[src/rtl/seq_restoring_divider.sv]
// rtl/seq_restoring_divider.sv - unsigned multi-cycle restoring divider, one quotient bit per clock
module seq_restoring_divider #(
  parameter int WIDTH = 8
) (
  input  logic             clk,
  input  logic             rst_n,
  input  logic             start,
  input  logic [WIDTH-1:0] dividend,
  input  logic [WIDTH-1:0] divisor,
  output logic             busy,
  output logic             done,
  output logic [WIDTH-1:0] quotient,
  output logic [WIDTH-1:0] remainder,
  output logic             div_by_zero
);

  localparam int CW = $clog2(WIDTH + 1);
  localparam logic [CW-1:0] LAST_STEP = CW'(WIDTH - 1);

  typedef enum logic [1:0] {
    IDLE = 2'd0,
    CALC = 2'd1,
    DONE = 2'd2
  } state_t;

  state_t             state_q;
  logic [WIDTH:0]     r_q;
  logic [WIDTH-1:0]   q_q;
  logic [WIDTH-1:0]   d_q;
  logic [CW-1:0]      cnt_q;
  logic [WIDTH-1:0]   quot_q;
  logic [WIDTH-1:0]   rem_q;
  logic               dbz_q;
  logic               busy_q;
  logic               done_q;

  logic [2*WIDTH:0]   rq_shift;
  logic [WIDTH:0]     trial;
  logic [WIDTH:0]     r_d;
  logic [WIDTH-1:0]   q_d;

  // One restoring step: shift {R,Q} left, trial-subtract the divisor, keep R on borrow
  always_comb begin
    rq_shift = {r_q, q_q} << 1;
    trial    = rq_shift[2*WIDTH:WIDTH] - {1'b0, d_q};
    r_d      = rq_shift[2*WIDTH:WIDTH];
    q_d      = rq_shift[WIDTH-1:0];
    if (!trial[WIDTH]) begin
      r_d = trial;
      q_d = rq_shift[WIDTH-1:0] | WIDTH'(1);
    end
  end

  // Control FSM, datapath and registered result/status outputs
  always_ff @(posedge clk or negedge rst_n) begin
    if (!rst_n) begin
      state_q <= IDLE;
      r_q     <= '0;
      q_q     <= '0;
      d_q     <= '0;
      cnt_q   <= '0;
      quot_q  <= '0;
      rem_q   <= '0;
      dbz_q   <= 1'b0;
      busy_q  <= 1'b0;
      done_q  <= 1'b0;
    end else begin
      case (state_q)
        IDLE: begin
          if (start) begin
            busy_q <= 1'b1;
            if (divisor != '0) begin
              q_q     <= dividend;
              d_q     <= divisor;
              r_q     <= '0;
              cnt_q   <= '0;
              state_q <= CALC;
            end else begin
              // Zero divisor skips the iterations and completes immediately
              quot_q  <= '1;
              rem_q   <= dividend;
              dbz_q   <= 1'b1;
              done_q  <= 1'b1;
              state_q <= DONE;
            end
          end
        end
        CALC: begin
          r_q   <= r_d;
          q_q   <= q_d;
          cnt_q <= cnt_q + CW'(1);
          if (cnt_q == LAST_STEP) begin
            quot_q  <= q_d;
            rem_q   <= r_d[WIDTH-1:0];
            dbz_q   <= 1'b0;
            done_q  <= 1'b1;
            state_q <= DONE;
          end
        end
        DONE: begin
          busy_q  <= 1'b0;
          done_q  <= 1'b0;
          state_q <= IDLE;
        end
        default: begin
          busy_q  <= 1'b0;
          done_q  <= 1'b0;
          state_q <= IDLE;
        end
      endcase
    end
  end

  assign busy        = busy_q;
  assign done        = done_q;
  assign quotient    = quot_q;
  assign remainder   = rem_q;
  assign div_by_zero = dbz_q;

endmodule

[config.mk]
export PLATFORM = ihp-sg13g2
export DESIGN_NAME = seq_restoring_divider
export DESIGN_NICKNAME = d
export VERILOG_FILES = /design/src/rtl/seq_restoring_divider.sv
export SDC_FILE = /design/constraint.sdc
export NUM_CORES = 1
export LEC_CHECK = 0
export ABC_AREA = 1
export BUFFER_PORTS_ARGS = -buffer_cell sg13g2_buf_2
export CAP_MARGIN = 0
export CORE_UTILIZATION = 35
export DETAILED_ROUTE_END_ITERATION = 16
export SYNTH_ARGS = -nofsm -noshare
export SYNTH_HDL_FRONTEND = slang
export SYNTH_SLANG_ARGS = --single-unit
[constraint.sdc]
create_clock -name clk -period 1.7 [get_ports clk]
set_clock_uncertainty 0.1 [all_clocks]
set_input_delay 0.425 -clock clk [delete_from_list [all_inputs] [get_ports clk]]
set_output_delay 0.425 -clock clk [all_outputs]
set_load 0.01 [all_outputs]
==> flow_summary.toml <==
[run_status]
outcome = "finished, final reports clean"

[clock_network]
htree_levels = 3
clkLatencyLatePin_ns = 0.24
cts_buffers = 9
holdBufCountCts = 0
path_clk_slew_ns = 0.05
tritoncts = "done"
cts_sinks = 49
clock_path_buffers = 2
clock-root-buffer = "buf_4"

[pwr]
p_seq_share_pct = 50.6
pwr-share-clk_pct = 9.9
powerDensity_nw_per_um2 = 864.5
switchingPower_uw = 1434
finalPower_uw = 4729
leakage_uw = 0.4435
comb_power_share_pct = 39.5
irDropWorstVdd_v = 0.01130
switching_share_pct = 30.32
internal_power_uw = 3295

[setup_path]
worstPathCellList = "inv_2 > nor2_2 > o21ai_1 > nand2_1 > nand2_2 > nand2_2 > nand2_2 > nand2_2 > nand2_2 > nand2_2 > nand2_2 > nand2_2 > nand2_2 > nand2_2 > nand2_2 > xnor2_1 > nor2_2 > buf_8 > nand2_1 > nand3_1 > nor2b_1"
worst_path_largest_cell_delay_ns = 0.19
cp_slowest_cell = "dfrbpq_1"
crit_top_cell = "nand2_2"
crit_path_start_kind = "register"
worstPathRequired_ns = 1.72
cp.arrival_ns = 1.69
path_class = "register to register"
cp_max_fo = 7
cp-end-kind = "register"
r2r-start = "d_q[0]$_DFFE_PN0P_"
r2r_cells = 21
ff2ff_setup_slack_ns = 0.03
r2r_end = "remainder[6]$_DFFE_PN0P_"

[final_layout]
finalNetCount = 407
syn_to_final_growth_pct = 26.10
drive_gt1_share_pct = 22.90
finalNonFillerCells = 393
fillCellCount = 759
num_antenna_cells = 0

[global_routing]
grt_start_max_net_pins = 9
antenna_found_initial = 0
grt_use_metal4_pct = 0
top_usage_layer = "Metal2"
first_global_vias = 2213
grt_first_pass_wirelength_um = 13560
metal3_usage_pct = 8.427
grt-ovfl-total = 0
grtUsagemetal2_pct = 15.09
track_usage_pct = 5.674

[synth]
syn_nets = 294
ys_seq_elements = 49
synthCells = 275
ys_types = 22
ys_seq_area_share_pct = 55.34
avgSynthCellArea_um2 = 15.78
synth_area_um2 = 4338
yosysWarnings = 1

[die]
initial_utilization_pct = 35.69
taps = 0
die_w_um = 146.3
rows = 29
core_um2 = 12150
die_h_um = 146.3
ioPinCount = 38
die-area_um2 = 21410

[drt]
num_vias = 2102
route.detailed.drc = 0
first_iter_violations = 92
wl_per_cell_um = 21.79
antenna_left = 0
wl_metal3_um = 3610
totalWireLength_um = 8563
drt-metal2-wl_um = 4799
firstDrtPassIters = 4
dr_wl_metal4_um = 152
viasPerCell = 5.349

[run]
drv_cap = 0

[worst_hold_path]
hold_class = "register to register"
min_from = "busy$_DFFE_PN0P_"
hold_end = "busy$_DFFE_PN0P_"
hold_path_depth = 2

[timing]
drv_fanout = 0
final_max_slew_viol_count = 0
hold_slack_ns = 0.1913
setup_tns_ns = 0
fmax_ghz = 0.5988
slew_headroom_pct = 91.37
rsz0062_at_grt = "true"
hold_violations = 0
post-route-period-util_pct = 98.24
setup_violations = 0
worst_slew_pin_slew_ns = 0.2163
fin_crit_ns = 1.670

[placed_design]
io_buffers = 37
gp_congestion = 0.4793
placed_cells = 370
hpwl_um = 6919
## worst max-delay path by stage
| stage | slack [ns] | startpoint | end |
|---|---|---|---|
| 2_1_floorplan | 0.06 | divisor[2] | remainder[0]$_DFFE_PN0P_ |
| 3_3_place_gp | -0.11 | divisor[5] | remainder[2]$_DFFE_PN0P_ |
| 3_5_place_dp | -0.10 | divisor[5] | remainder[2]$_DFFE_PN0P_ |
| 4_1_cts | 0.009 | d_q[1]$_DFFE_PN0P_ | remainder[3]$_DFFE_PN0P_ |
| 5_1_grt | -0.12 | d_q[0]$_DFFE_PN0P_ | remainder[2]$_DFFE_PN0P_ |
| 6_report | 0.03 | d_q[0]$_DFFE_PN0P_ | remainder[6]$_DFFE_PN0P_ |
## logic make-up (layout without fill, tap and decap cells)
group | count (synthesis) | after routing | share of synthesized area [%]
compound gates | 50 | 50 | 11.20
simple gates | 119 | 119 | 22.96
flops | 49 | 49 | 55.34
xor+xnor | 14 | 14 | 4.685
buf+inv | 43 | 161 | 5.814
## layer usage
metal / vias up / share of wire [%]
Metal3: 26 / 42
Metal5: - / 0
Metal2: 920 / 56
Metal1: 1156 / -
Metal4: 0 / 1.8
## per-stage QoR
step,area (um^2),utilization [%],setup WS (ns)
after global routing,5470,45.01,-0.1214
after CTS,5378,44.25,0.009418
after global placement,5140,42.29,-0.1090
after floorplan,4338,-,0.05993
final,5470,45.01,0.02992
after detailed placement,5140,42.29,-0.1004
## sequential cells by signal, indices dropped and copies added, names as in the netlist, 2 cells and up
| signal | cells |
|---|---|
| d_q | 8 |
| cnt_q | 4 |
| quotient | 8 |
| q_q | 8 |
| state_q | 2 |
| remainder | 8 |
| r_q | 8 |
## timing repair
action | in CTS | in global routing
gates resized for setup | 2 | 15
setup endpoints to repair | 12 | 18
pin swaps | 3 | 9
cloned | 0 | 0
setup buffers | 4 | 5
## power groups by stage
stage | registers (uW) | logic [uW] | clock network [uW]
2_1_floorplan | 2390 | 1030 | 0
3_3_place_gp | 2400 | 1640 | 0
3_5_place_dp | 2410 | 1690 | 0
4_1_cts | 2390 | 1770 | 483
5_1_grt | 2440 | 2100 | 526
6_report | 2390 | 1870 | 469
## worst max-delay path, delay by kind of cell, from the launching register on
| kind | cells | cell delay, ns |
|---|---|---|
| buf+inv | 2 | 0.13 |
| xor+xnor | 1 | 0.11 |
| simple gates | 17 | 0.94 |
| compound gates | 1 | 0.08 |
| flops | 1 | 0.19 |
## cells in the mapped netlist
cell | count | share of area, %
nand2b_1 | 4 | 0.84
nand2_2 | 13 | 3.3
o21ai_1 | 17 | 3.6
dfrbpq_1 | 49 | 55
nor3_1 | 1 | 0.21
inv_2 | 3 | 0.50
nor2_2 | 3 | 0.75
nand3_1 | 17 | 3.6
a22oi_1 | 14 | 3.5
or3_1 | 1 | 0.29
nand2_1 | 41 | 6.9
xnor2_1 | 8 | 2.7
a21oi_1 | 17 | 3.6
xor2_1 | 6 | 2.0
nor2b_1 | 10 | 2.1
or2_1 | 1 | 0.21
nand3b_1 | 1 | 0.29
nand4_1 | 1 | 0.25
buf_1 | 7 | 1.2
a21o_1 | 2 | 0.59
inv_1 | 33 | 4.1
nor2_1 | 26 | 4.4
## layout by cell type, fill, tap and decap left out, drive strengths merged
cell type and count:
nand2 54, nand3 17, nor3 1, nor2 29
nand4 1, o21ai 17, nor2b 10, or2 1
nand2b 4, or3 1, xor2 6, a21o 2
nand3b 1, buf 118, inv 43, dfrbpq 49
a21oi 17, a22oi 14, xnor2 8
## final cells by class
type                       count  area, um^2  area share (%)
clock buffer                   9       130.6           2.388
clock inverter                 7       38.10          0.6965
inverter                      36       201.4           3.682
multi-input combinational    183        1727           31.58
sequential                    49        2402           43.91
timing repair buffer         109       970.7           17.74
(Power assumes the default switching activity.)
